==> src/rtl/dmem_arbiter_pkg.sv <==
// Shared types and constants for the data-memory arbiter and its round-robin core.
package dmem_arbiter_pkg;

    typedef enum logic {
        PORT_CORE = 1'b0,
        PORT_DBG  = 1'b1
    } dmem_port_e;

    localparam logic [3:0] DMEM_WSTRB_NONE = 4'b0000;

    // Round-robin choice: on a conflict the port that did not win last time goes next.
    function automatic dmem_port_e rr_pick(input logic [1:0] req, input dmem_port_e last);
        if (req[0] && req[1]) begin
            return (last == PORT_CORE) ? PORT_DBG : PORT_CORE;
        end else if (req[1]) begin
            return PORT_DBG;
        end else begin
            return PORT_CORE;
        end
    endfunction

endpackage

==> src/rtl/dmem_arbiter_rr_arb2.sv <==
// Two-input round-robin arbiter with a registered last-grant pointer; reusable
// for any shared resource that takes at most one access per cycle.
module rr_arb2
    import dmem_arbiter_pkg::*;
(
    input  logic       clk,
    input  logic       rst,
    input  logic [1:0] req,
    output logic [1:0] grant,
    output logic       accept,
    output dmem_port_e grant_port
);

    dmem_port_e last_grant;

    always_comb begin
        grant      = '0;
        grant_port = rr_pick(req, last_grant);
        if (req != '0) begin
            grant[grant_port] = 1'b1;
        end
        accept = |grant;
    end

    // Reset to the debug port so the core wins the first conflict.
    always_ff @(posedge clk or posedge rst) begin
        if (rst) begin
            last_grant <= PORT_DBG;
        end else if (accept) begin
            last_grant <= grant_port;
        end
    end

endmodule

==> src/rtl/dmem_arbiter.sv <==
// Shares data_mem between the core load/store path and the debug/loader path.
// Optional address range check: define DMEM_ARB_RANGE_CHECK_EN.
module dmem_arbiter
    import dmem_arbiter_pkg::*;
#(
    parameter int unsigned ADDR_WIDTH = 32,
    parameter int unsigned MEM_SIZE   = 256
) (
    input  logic                  Clk_Core,
    input  logic                  Rst_Core,

    input  logic                  Core_Req_Valid,
    output logic                  Core_Req_Ready,
    input  logic                  Core_Req_Write,
    input  logic [ADDR_WIDTH-1:0] Core_Req_Addr,
    input  logic [31:0]           Core_Req_Wdata,
    input  logic [3:0]            Core_Req_Wstrb,
    output logic                  Core_Rsp_Valid,
    output logic [31:0]           Core_Rsp_Rdata,
    output logic                  Core_Rsp_Err,

    input  logic                  Dbg_Req_Valid,
    output logic                  Dbg_Req_Ready,
    input  logic                  Dbg_Req_Write,
    input  logic [ADDR_WIDTH-1:0] Dbg_Req_Addr,
    input  logic [31:0]           Dbg_Req_Wdata,
    input  logic [3:0]            Dbg_Req_Wstrb,
    output logic                  Dbg_Rsp_Valid,
    output logic [31:0]           Dbg_Rsp_Rdata,
    output logic                  Dbg_Rsp_Err,

    output logic                  Mem_Read_Ctrl,
    output logic [3:0]            Mem_Write_Ctrl,
    output logic [ADDR_WIDTH-1:0] Mem_Data_Address,
    output logic [31:0]           Mem_Data_Write,
    input  logic [31:0]           Mem_Data_Read
);

    if (MEM_SIZE == 0) begin : g_bad_mem_size
        $error("dmem_arbiter: MEM_SIZE must be non-zero");
    end

    logic [1:0]            grant;
    logic                  accept;
    dmem_port_e            grant_port;

    logic                  sel_write;
    logic [ADDR_WIDTH-1:0] sel_addr;
    logic [31:0]           sel_wdata;
    logic [3:0]            sel_wstrb;
    logic                  out_of_range;

    logic                  rsp_owner_valid;
    dmem_port_e            rsp_owner;
    logic                  rsp_is_read;
    logic                  rsp_err_q;
    logic [31:0]           rsp_rdata;
    logic                  core_owns;
    logic                  dbg_owns;

    rr_arb2 u_rr_arb2 (
        .clk        (Clk_Core),
        .rst        (Rst_Core),
        .req        ({Dbg_Req_Valid, Core_Req_Valid}),
        .grant      (grant),
        .accept     (accept),
        .grant_port (grant_port)
    );

    assign Core_Req_Ready = grant[PORT_CORE];
    assign Dbg_Req_Ready  = grant[PORT_DBG];

    always_comb begin
        if (grant_port == PORT_DBG) begin
            sel_write = Dbg_Req_Write;
            sel_addr  = Dbg_Req_Addr;
            sel_wdata = Dbg_Req_Wdata;
            sel_wstrb = Dbg_Req_Wstrb;
        end else begin
            sel_write = Core_Req_Write;
            sel_addr  = Core_Req_Addr;
            sel_wdata = Core_Req_Wdata;
            sel_wstrb = Core_Req_Wstrb;
        end
    end

`ifdef DMEM_ARB_RANGE_CHECK_EN
    // One extra bit so MEM_SIZE*4 == 2**ADDR_WIDTH still compares correctly.
    localparam logic [ADDR_WIDTH:0] ADDR_LIMIT = (ADDR_WIDTH + 1)'(MEM_SIZE * 4);

    assign out_of_range = ({1'b0, sel_addr} >= ADDR_LIMIT);

    always_ff @(posedge Clk_Core or posedge Rst_Core) begin
        if (Rst_Core) begin
            rsp_err_q <= 1'b0;
        end else begin
            rsp_err_q <= accept && out_of_range;
        end
    end
`else
    assign out_of_range = 1'b0;
    assign rsp_err_q    = 1'b0;
`endif

    always_comb begin
        Mem_Read_Ctrl    = 1'b0;
        Mem_Write_Ctrl   = DMEM_WSTRB_NONE;
        Mem_Data_Address = '0;
        Mem_Data_Write   = '0;
        if (accept) begin
            Mem_Data_Address = sel_addr;
            Mem_Data_Write   = sel_wdata;
            if (!out_of_range) begin
                Mem_Read_Ctrl  = !sel_write;
                Mem_Write_Ctrl = sel_write ? sel_wstrb : DMEM_WSTRB_NONE;
            end
        end
    end

    // Rejected accesses are never treated as reads, so their data returns as 0.
    always_ff @(posedge Clk_Core or posedge Rst_Core) begin
        if (Rst_Core) begin
            rsp_owner_valid <= 1'b0;
            rsp_owner       <= PORT_CORE;
            rsp_is_read     <= 1'b0;
        end else begin
            rsp_owner_valid <= accept;
            if (accept) begin
                rsp_owner   <= grant_port;
                rsp_is_read <= !sel_write && !out_of_range;
            end
        end
    end

    always_comb begin
        core_owns      = rsp_owner_valid && (rsp_owner == PORT_CORE);
        dbg_owns       = rsp_owner_valid && (rsp_owner == PORT_DBG);
        rsp_rdata      = rsp_is_read ? Mem_Data_Read : '0;

        Core_Rsp_Valid = core_owns;
        Core_Rsp_Rdata = core_owns ? rsp_rdata : '0;
        Core_Rsp_Err   = core_owns && rsp_err_q;

        Dbg_Rsp_Valid  = dbg_owns;
        Dbg_Rsp_Rdata  = dbg_owns ? rsp_rdata : '0;
        Dbg_Rsp_Err    = dbg_owns && rsp_err_q;
    end

endmodule

==> config.mk <==
export PLATFORM = asap7
export DESIGN_NAME = dmem_arbiter
export DESIGN_NICKNAME = d
export VERILOG_FILES = /design/src/rtl/dmem_arbiter_pkg.sv /design/src/rtl/dmem_arbiter_rr_arb2.sv /design/src/rtl/dmem_arbiter.sv
export SDC_FILE = /design/constraint.sdc
export NUM_CORES = 1
export LEC_CHECK = 0
export BUFFER_PORTS_ARGS = -buffer_cell BUFx4_ASAP7_75t_R
export CORE_MARGIN = 1
export CORE_UTILIZATION = 37
export CORNER = BC
export DETAILED_ROUTE_END_ITERATION = 10
export PLACE_DENSITY = 0.86
export SYNTH_ARGS = -nofsm -noshare
export SYNTH_HDL_FRONTEND = slang
export SYNTH_HIERARCHICAL = 1
export SYNTH_MINIMUM_KEEP_SIZE = 0
export SYNTH_SLANG_ARGS = --single-unit
==> constraint.sdc <==
# times in ps, capacitances in fF
create_clock -name Clk_Core -period 430 [get_ports Clk_Core]
set_input_delay 64.5 -clock Clk_Core [delete_from_list [all_inputs] [get_ports Clk_Core]]
set_output_delay 64.5 -clock Clk_Core [all_outputs]
set_load 1 [all_outputs]
==> run metrics, run 1 <==
status finished, final reports clean; Layout Skew 0.681 ps; Clock Pin Slew Worst Setup and Hold Paths 7 ps; H-tree depth 1; Required @ worst endpoint 366 ps; Synth cell types 20; synth top area cells AND2x2 (38%), AND3x1 (21%), AO21x1 (18%); chip width 11.1 µm; synth cell count leaders AND2x2 (131), AND3x1 (72), AO21x1 (64); Max Freq 3070 MHz; core area 80.4 µm²; slew margin rel. 50.3%; Data arrival, critical path 262 ps; Least-Margin Pin Slew 159 ps; TritonCTS Buffers 3; cts repair resizes 0; # setup viols final 0; DRC viols 0; share of cells above drive strength 1 74.6%; top cell type's share of synthesized area 37.7%; Synth warnings 33; reg2reg path depth 7; Final period util 75.9%; top-count cell post-synth AND2x2; Mapped Cells 337; grt ovf 0; final wirelength 1480 µm; Avg Inst Size Synth 0.0902 µm²; Initial Utilization 37.9%; MaxCap Viol Count 0; reg2reg end rsp_is_read$_DFFE_PP0P_; Crit Path Max Fanout 72; synthesized area 30.4 µm²; Final Wtd Congestion 0.606; Antenna Nets Post-Route 0; M2 Usage GRT 22.0%; Pre-antenna DRT Iters 4; clock root buffer BUFx2; routed via count 4183; setup tns final 0 ps; M4 Track Usage GR 15.4%; Die Area 122 µm²; Main synth FF type DFFASRHQNx1; NumNets Final 793; IO Count 313; Worst Path Class, Setup input port to primary output; height of the die 11.1 µm; worst slack, placed 120 ps; Post-DP HPWL 1290 µm; Post-synth ARST share 100%; Skew-Pair Late Insertion Delay 25 ps; Power Density 4680 nW/µm²; # hold bufs at CTS 0; number of synthesized register bits 4; total track usage 13.9%; initial DRC count 133; clk buf depth 2; setup bufs post-CTS 0; Pins Over Slew Limit 0; Worst R2R Setup Slack 211 ps; Syn-to-layout area delta 101%; Hold WC Path Type input port to async pin; register area share after synthesis 4.99%; M3 Use GR 24.8%; final hold violation count 0; DR vias/cell 6.12; port bufs 310; Max VDD drop 1.20 mV; CTS tree built; r2r startpoint u_rr_arb2/last_grant$_DFFE_PP1P_; RSZ-0062 raised after global routing false; Synth area leader AND2x2; Worst setup EP type primary output; Pleak 46.1 nW; n_diodes 0; min cycle time layout 326 ps; grt peak-use layer M3; first-pass GRT wire length 2140 µm; vias in the first global route 4027; # clock sinks 4; routed length per instance 2.16 µm; pin count of the biggest net entering global routing 73; setup ws final 104 ps; startpoint types input port; num rows 33
==> layout make-up <==
type / instances / area, µm²
timing repair buffer: 313 / 31.9
tap: 66 / 1.92
sequential: 4 / 1.52
multi-input combinational: 282 / 24.9
fill: 498 / 19.2
inverter: 9 / 0.437
tie: 6 / 0.262
clock buffer: 3 / 0.219
==> worst max-delay path: stages <==
cell	delay [ps]
BUFx4	17
NAND2x2	6
AND2x2	17
BUFx3	30
AND2x2	40
AO21x1	17
AND2x2	15
BUFx4	19
==> flip-flops by register name, summed over array words and instances (netlist names) <==
register              count
rsp_owner                 1
u_rr_arb2/last_grant      1
rsp_owner_valid           1
rsp_is_read               1
==> kinds of logic after synthesis <==
logic type / Yosys count / synth area share [%]
other cells: 3 / 0.431
simple gates: 209 / 60.3
flops: 4 / 4.99
buf+inv: 48 / 12.8
compound gates: 73 / 21.5
==> routing by layer <==
metal / part of all wire [%] / up-vias / wire, µm
M4: 23 / 143 / 346
M6: 0 / 0 / 0
M1: - / 1660 / -
M5: 9.3 / 0 / 138
M3: 40 / 420 / 591
M2: 27 / 1960 / 401
M7: 0 / - / 0
==> per-stage QoR <==
step / instances / util [%] / hold slack, ps / power [W] / cell area, µm²
CTS: 683 / 76.1 / 42.4 / 0.000287 / 61.1
global placement: 680 / 75.8 / 53.6 / 0.000270 / 60.9
detailed placement: 680 / 75.8 / 54.0 / 0.000272 / 60.9
global route: 683 / 76.1 / 43.4 / 0.000296 / 61.1
finish: 683 / 76.1 / 42.6 / 0.000286 / 61.1
floorplan: 340 / - / 48.7 / 0.000143 / 30.5
==> cells in the final DEF, fill, tap and decap left out <==
master | Yosys | layout
AND2x2 | 131 | 131
AND3x1 | 72 | 72
AO21x1 | 64 | 64
AO21x2 | 1 | 1
BUFx2 | 29 | 3
BUFx3 | 4 | 3
BUFx4 | 0 | 310
DFFASRHQNx1 | 4 | 4
INVx1 | 7 | 7
INVx2 | 1 | 1
INVx3 | 1 | 1
NAND2x1 | 2 | 2
NAND2x2 | 1 | 1
NOR2x1 | 2 | 2
OA211x2 | 1 | 1
OA21x2 | 7 | 7
OR2x2 | 1 | 1
TIEHIx1 | 2 | 4
TIELOx1 | 1 | 2
==> how the worst max path moves through the flow <==
| stage | slack (ps) | end | start | depth (start not counted) |
|---|---|---|---|---|
| after floorplan | 196 | Mem_Data_Address[11] | Core_Req_Valid | 8 |
| after global placement | 121 | Mem_Data_Address[15] | Core_Req_Valid | 8 |
| after detailed placement | 120 | Mem_Data_Address[4] | Core_Req_Valid | 8 |
| after CTS | 120 | Mem_Data_Address[4] | Core_Req_Valid | 8 |
| after global routing | 102 | Mem_Data_Address[15] | Core_Req_Valid | 8 |
| final | 104 | Mem_Data_Address[15] | Core_Req_Valid | 8 |
==> report_power, final <==
| part | internal, W | switching (W) | leakage [nW] |
|---|---|---|---|
| Clock | 0.00000916 | 0.00000532 | 0.130 |
| Sequential | 0.0000138 | 0.00000145 | 0.483 |
| Combinational | 0.000174 | 0.0000824 | 45.5 |
Power figures use the tool's default switching activity.
==> run 2, diff against run 1 <==
--- a/config.mk
+++ b/config.mk
@@ -7,10 +7,10 @@
 export LEC_CHECK = 0
 export BUFFER_PORTS_ARGS = -buffer_cell BUFx4_ASAP7_75t_R
 export CORE_MARGIN = 1
-export CORE_UTILIZATION = 37
+export CORE_UTILIZATION = 35
 export CORNER = BC
 export DETAILED_ROUTE_END_ITERATION = 10
-export PLACE_DENSITY = 0.86
+export PLACE_DENSITY = 0.82
 export SYNTH_ARGS = -nofsm -noshare
 export SYNTH_HDL_FRONTEND = slang
 export SYNTH_HIERARCHICAL = 1
==> constraint.sdc (replaced) <==
# times in ps, capacitances in fF
create_clock -name Clk_Core -period 318 [get_ports Clk_Core]
set_input_delay 47.7 -clock Clk_Core [delete_from_list [all_inputs] [get_ports Clk_Core]]
set_output_delay 47.7 -clock Clk_Core [all_outputs]
set_load 1 [all_outputs]
==> run 2 against run 1 <==
Effect of this change:
- via count is 0.60% lower
- design area is 1.3% higher
- sequential share of layout area hardly changed
- setup slack worse by 77 ps
- global-route usage is 0.67 points lower
- critical path depth stayed put
- first-iteration DRC count is 15% lower
- non-clock buffer count is 5 higher
- register-to-register slack worse by 100 ps
- combinational power is 36% higher
- routed wire length is 1.9% lower
- highest routed layer unchanged
==> run metrics, run 2 (synthesized netlist as in run 1, its figures left out) <==
status finished, final reports clean; final hold violation count 0; setup tns final 0 ps; pin count of the biggest net entering global routing 73; delay-heaviest family, CP simple AND/OR/NAND/NOR gates; WP buf/inv 3; # hold bufs at CTS 0; Skew-Pair Late Insertion Delay 25 ps; DRC viols 0; total track usage 13.3%; Max Freq 3430 MHz; initial DRC count 113; Non-Filler Instances 690; DR vias/cell 6.03; reg2reg path depth 7; startpoint types flip-flop; Initial Utilization 35.7%; num rows 34; r2r startpoint u_rr_arb2/last_grant$_DFFE_PP1P_; net switching power 0.000122 W; # setup viols final 0; Required @ worst endpoint 270 ps; max incr delay on CP 42 ps; port bufs 310; NumNets Final 798; Pins Over Slew Limit 0; TritonCTS Buffers 3; min cycle time layout 291 ps; vias in the first global route 4164; critical path depth 8; Antenna Nets Post-Route 0; clock root buffer BUFx2; Top cell by count, worst path AND2x2; clk buf depth 2; Least-Margin Pin Slew 122 ps; share of cells above drive strength 1 74.8%; Pleak 46.9 nW; Crit Path Max Fanout 72; Final period util 91.6%; most frequent cells in the layout BUFx4 (310), AND2x2 (131), AND3x1 (72); part of the power in registers 5.3%; Pre-antenna DRT Iters 3; Gate power share 89.6%; Layout Skew 0.912 ps; Clock Power Share 5.1%; Worst R2R Setup Slack 108 ps; Clock Pin Slew Worst Setup and Hold Paths 7 ps; CP startpoint u_rr_arb2/last_grant$_DFFE_PP1P_; IO Count 313; dpl cells 687; grt ovf 0; CP Capture Point Mem_Data_Write[28]; Power Density 6290 nW/µm²; height of the die 11.3 µm; CP cell instances INVx2 > NAND2x2 > AND2x2 > BUFx6f > AND2x2 > AO21x1 > AND2x2 > BUFx4; n_diodes 0; routed via count 4158; routed length per instance 2.10 µm; slew margin rel. 62.0%; worst hold margin 24.7 ps; first-pass GRT wire length 2120 µm; # clock sinks 4; Worst setup EP type primary output; Hold WC Path Type input port to async pin; Final Wtd Congestion 0.638; Worst Path Class, Setup flip-flop to primary output; reg2reg end rsp_is_read$_DFFE_PP0P_; CTS tree built; RSZ-0062 raised after global routing false; slowest stage cell, crit path DFFASRHQNx1; sw frac 31.2%; cts repair resizes 0; Data arrival, critical path 244 ps; Syn-to-layout area delta 104%; Pint 0.000268 W; setup bufs post-CTS 0; Die Area 128 µm²; H-tree depth 1; Post-DP HPWL 1290 µm; core area 85.3 µm²; most common cell after layout, fill and taps aside BUFx4; chip width 11.3 µm; Max VDD drop 1.56 mV; MaxCap Viol Count 0; final wirelength 1450 µm
## run 2: how the worst min path moves through the flow
stage | depth (start not counted) | startpoint | slack, ps | to
2_1_floorplan | 1 | Rst_Core | 32 | u_rr_arb2/last_grant$_DFFE_PP1P_
3_3_place_gp | 2 | Rst_Core | 52 | u_rr_arb2/last_grant$_DFFE_PP1P_
3_5_place_dp | 2 | Rst_Core | 52 | u_rr_arb2/last_grant$_DFFE_PP1P_
4_1_cts | 2 | Rst_Core | 25 | u_rr_arb2/last_grant$_DFFE_PP1P_
5_1_grt | 2 | Rst_Core | 26 | u_rr_arb2/last_grant$_DFFE_PP1P_
6_report | 2 | Rst_Core | 25 | u_rr_arb2/last_grant$_DFFE_PP1P_
## run 2: metrics by stage
step / area, µm² / total power (W) / util [%] / worst slack (ps)
after floorplan: 30.5 / 0.000194 / - / 112
after global placement: 61.7 / 0.000369 / 72.4 / 71.3
after detailed placement: 61.7 / 0.000371 / 72.4 / 68.4
after CTS: 61.9 / 0.000391 / 72.6 / 52.6
after global routing: 61.9 / 0.000403 / 72.6 / 32.8
final: 61.9 / 0.000390 / 72.6 / 26.8
## run 2: area by class of cell
cell class	instances	area (µm²)
Multi-Input combinational cell	282	24.9
Tap cell	68	1.98
Tie cell	6	0.262
Clock buffer	3	0.219
Fill cell	530	23.3
Sequential cell	4	1.52
Inverter	9	0.437
Timing Repair Buffer	318	32.6
## run 2: power groups by stage
stage	clock (W)	combinational [W]	sequential, W
after floorplan	0	0.000173	0.0000207
after global placement	0	0.000348	0.0000209
after detailed placement	0	0.000350	0.0000209
after CTS	0.0000200	0.000350	0.0000207
after global routing	0.0000207	0.000362	0.0000209
final	0.0000200	0.000349	0.0000207
## run 2: per-layer routing
layer | global-route usage [%] | wire (µm) | share of wire (%) | vias up
M7 | 0 | 0 | 0 | -
M6 | 0 | 0 | 0 | 0
M5 | 7.03 | 147 | 10 | 0
M4 | 16.3 | 370 | 26 | 159
M3 | 22.4 | 555 | 38 | 427
M2 | 21.0 | 374 | 26 | 1902
M1 | - | - | - | 1670
==> run 3, diff against run 2 <==
--- a/config.mk
+++ b/config.mk
@@ -6,11 +6,12 @@
 export NUM_CORES = 1
 export LEC_CHECK = 0
 export BUFFER_PORTS_ARGS = -buffer_cell BUFx4_ASAP7_75t_R
+export CAP_MARGIN = 5
 export CORE_MARGIN = 1
 export CORE_UTILIZATION = 35
 export CORNER = BC
 export DETAILED_ROUTE_END_ITERATION = 10
-export PLACE_DENSITY = 0.82
+export PLACE_DENSITY_LB_ADDON = 0.12
 export SYNTH_ARGS = -nofsm -noshare
 export SYNTH_HDL_FRONTEND = slang
 export SYNTH_HIERARCHICAL = 1
==> run 3 against run 2 <==
Effect of this change:
- critical path depth stayed put
- combinational power is 2% lower
- largest cell class unchanged
- first-iteration DRC count is 9.7% higher
- maximum frequency is 8.7% higher
- non-clock buffer count stayed put
- critical endpoint is now Mem_Data_Address[27]
- critical path type unchanged
- sequential cell count stayed put
- clock-buffer cell count stayed put
- largest power group unchanged
- clock power is 3% lower
==> run metrics, run 3 (synthesized netlist as in run 1, its figures left out) <==
MaxCap Viol Count 0; most frequent cells in the layout BUFx4 (310), AND2x2 (131), AND3x1 (72); share of cells above drive strength 1 74.8%; chip width 11.3 µm; # setup viols final 0; startpoint types flip-flop; setup tns final 0 ps; setup bufs post-CTS 0; Pins Over Slew Limit 0; Data arrival, critical path 220 ps; r2r startpoint u_rr_arb2/last_grant$_DFFE_PP1P_; Die Area 128 µm²; first-pass GRT wire length 1940 µm; grt ovf 0; Post-Route Utilization 72.3%; Worst setup EP type primary output; Top cell by count, worst path AND2x2; WP buf/inv 3; RSZ-0062 raised after global routing false; M3 wire length 522 µm; slowest stage cell, crit path DFFASRHQNx1; Syn-to-layout area delta 103%; Post-DP HPWL 1140 µm; Required @ worst endpoint 270 ps; H-tree depth 1; slew margin rel. 72.6%; Skew-Pair Late Insertion Delay 25 ps; critical path depth 8; core area 85.3 µm²; Antenna Nets Post-Route 0; Clock Pin Slew Worst Setup and Hold Paths 7 ps; Hold WC Path Type input port to async pin; Pleak 46.5 nW; TritonCTS Buffers 3; routed via count 4070; pin count of the biggest net entering global routing 49; Layout Skew 0.449 ps; reg2reg path depth 7; DR vias/cell 5.90; num rows 34; max incr delay on CP 41 ps; Final Wtd Congestion 0.572; M2 Routed Length 368 µm; worst hold margin 25.8 ps; initial DRC count 124; port bufs 310; CTS tree built; Final period util 84.2%; M4 wire length 253 µm; Pre-antenna DRT Iters 4; FILL cells 526; Least-Margin Pin Slew 87.6 ps; Worst R2R Setup Slack 129 ps; reg2reg end rsp_is_read$_DFFE_PP0P_; # hold bufs at CTS 0; clk buf depth 2; Max VDD drop 1.81 mV; delay-heaviest family, CP simple AND/OR/NAND/NOR gates; Worst Path Class, Setup flip-flop to primary output; CP cell instances INVx2 > NAND2x2 > AND2x2 > BUFx3 > AND2x2 > AO21x1 > AND2x2 > BUFx4; Max Freq 3730 MHz; Initial Utilization 35.7%; IO Count 313; min cycle time layout 268 ps; n_diodes 0; most common cell after layout, fill and taps aside BUFx4; vias in the first global route 4032; final hold violation count 0; height of the die 11.3 µm; routed length per instance 1.89 µm; Power Density 6210 nW/µm²; Crit Path Max Fanout 40; status finished, final reports clean; DRC viols 0; clock root buffer BUFx2; # clock sinks 4; cts repair resizes 0; NumNets Final 798; total track usage 11.9%; final wirelength 1300 µm
==> run 3: cell types whose count changed in the layout (fill, tap and decap cells not counted) <==
cell    previous run  this run
BUFx6f             5         1
BUFx3              3         7
==> run 3: metal layers <==
metal  GRT usage [%]  vias to the layer above  share of wire (%)
M7                 0                        -                  0
M6                 0                        0                  0
M5              7.30                        0                 12
M4              10.2                      169                 19
M3              21.1                      413                 40
M2              20.6                     1818                 28
M1                 -                     1670                  -
==> run 3: per-stage QoR <==
stage / instance area [µm²] / worst slack (ps) / total power [W] / std cells
floorplan: 30.5 / 112 / 0.000194 / 340
global placement: 61.5 / 69.2 / 0.000364 / 687
detailed placement: 61.5 / 67.4 / 0.000366 / 687
CTS: 61.7 / 52.9 / 0.000386 / 690
global route: 61.7 / 42.9 / 0.000399 / 690
finish: 61.7 / 50.2 / 0.000383 / 690
==> run 3: cell type report <==
class / instances / area, µm² / share of cell area [%]
Multi-Input combinational cell: 282 / 24.9 / 40.3
Tap cell: 68 / 1.98 / 3.21
Inverter: 9 / 0.437 / 0.709
Clock buffer: 3 / 0.219 / 0.355
Tie cell: 6 / 0.262 / 0.425
Sequential cell: 4 / 1.52 / 2.46
Timing Repair Buffer: 318 / 32.4 / 52.5
==> run 3: worst max-delay path by stage <==
| stage | start | endpoint | slack [ps] |
|---|---|---|---|
| finish | u_rr_arb2/last_grant$_DFFE_PP1P_ | Mem_Data_Address[27] | 50 |
| global route | u_rr_arb2/last_grant$_DFFE_PP1P_ | Mem_Data_Address[23] | 43 |
| CTS | u_rr_arb2/last_grant$_DFFE_PP1P_ | Mem_Data_Address[18] | 53 |
| detailed placement | Core_Req_Valid | Mem_Data_Address[18] | 67 |
| global placement | Core_Req_Valid | Mem_Data_Write[24] | 69 |
| floorplan | u_rr_arb2/last_grant$_DFFE_PP1P_ | Mem_Data_Address[11] | 112 |
==> run 3: power breakdown <==
part           internal [W]  switching (W)
registers         0.0000187     0.00000198
clock network     0.0000124     0.00000702
logic              0.000234       0.000109
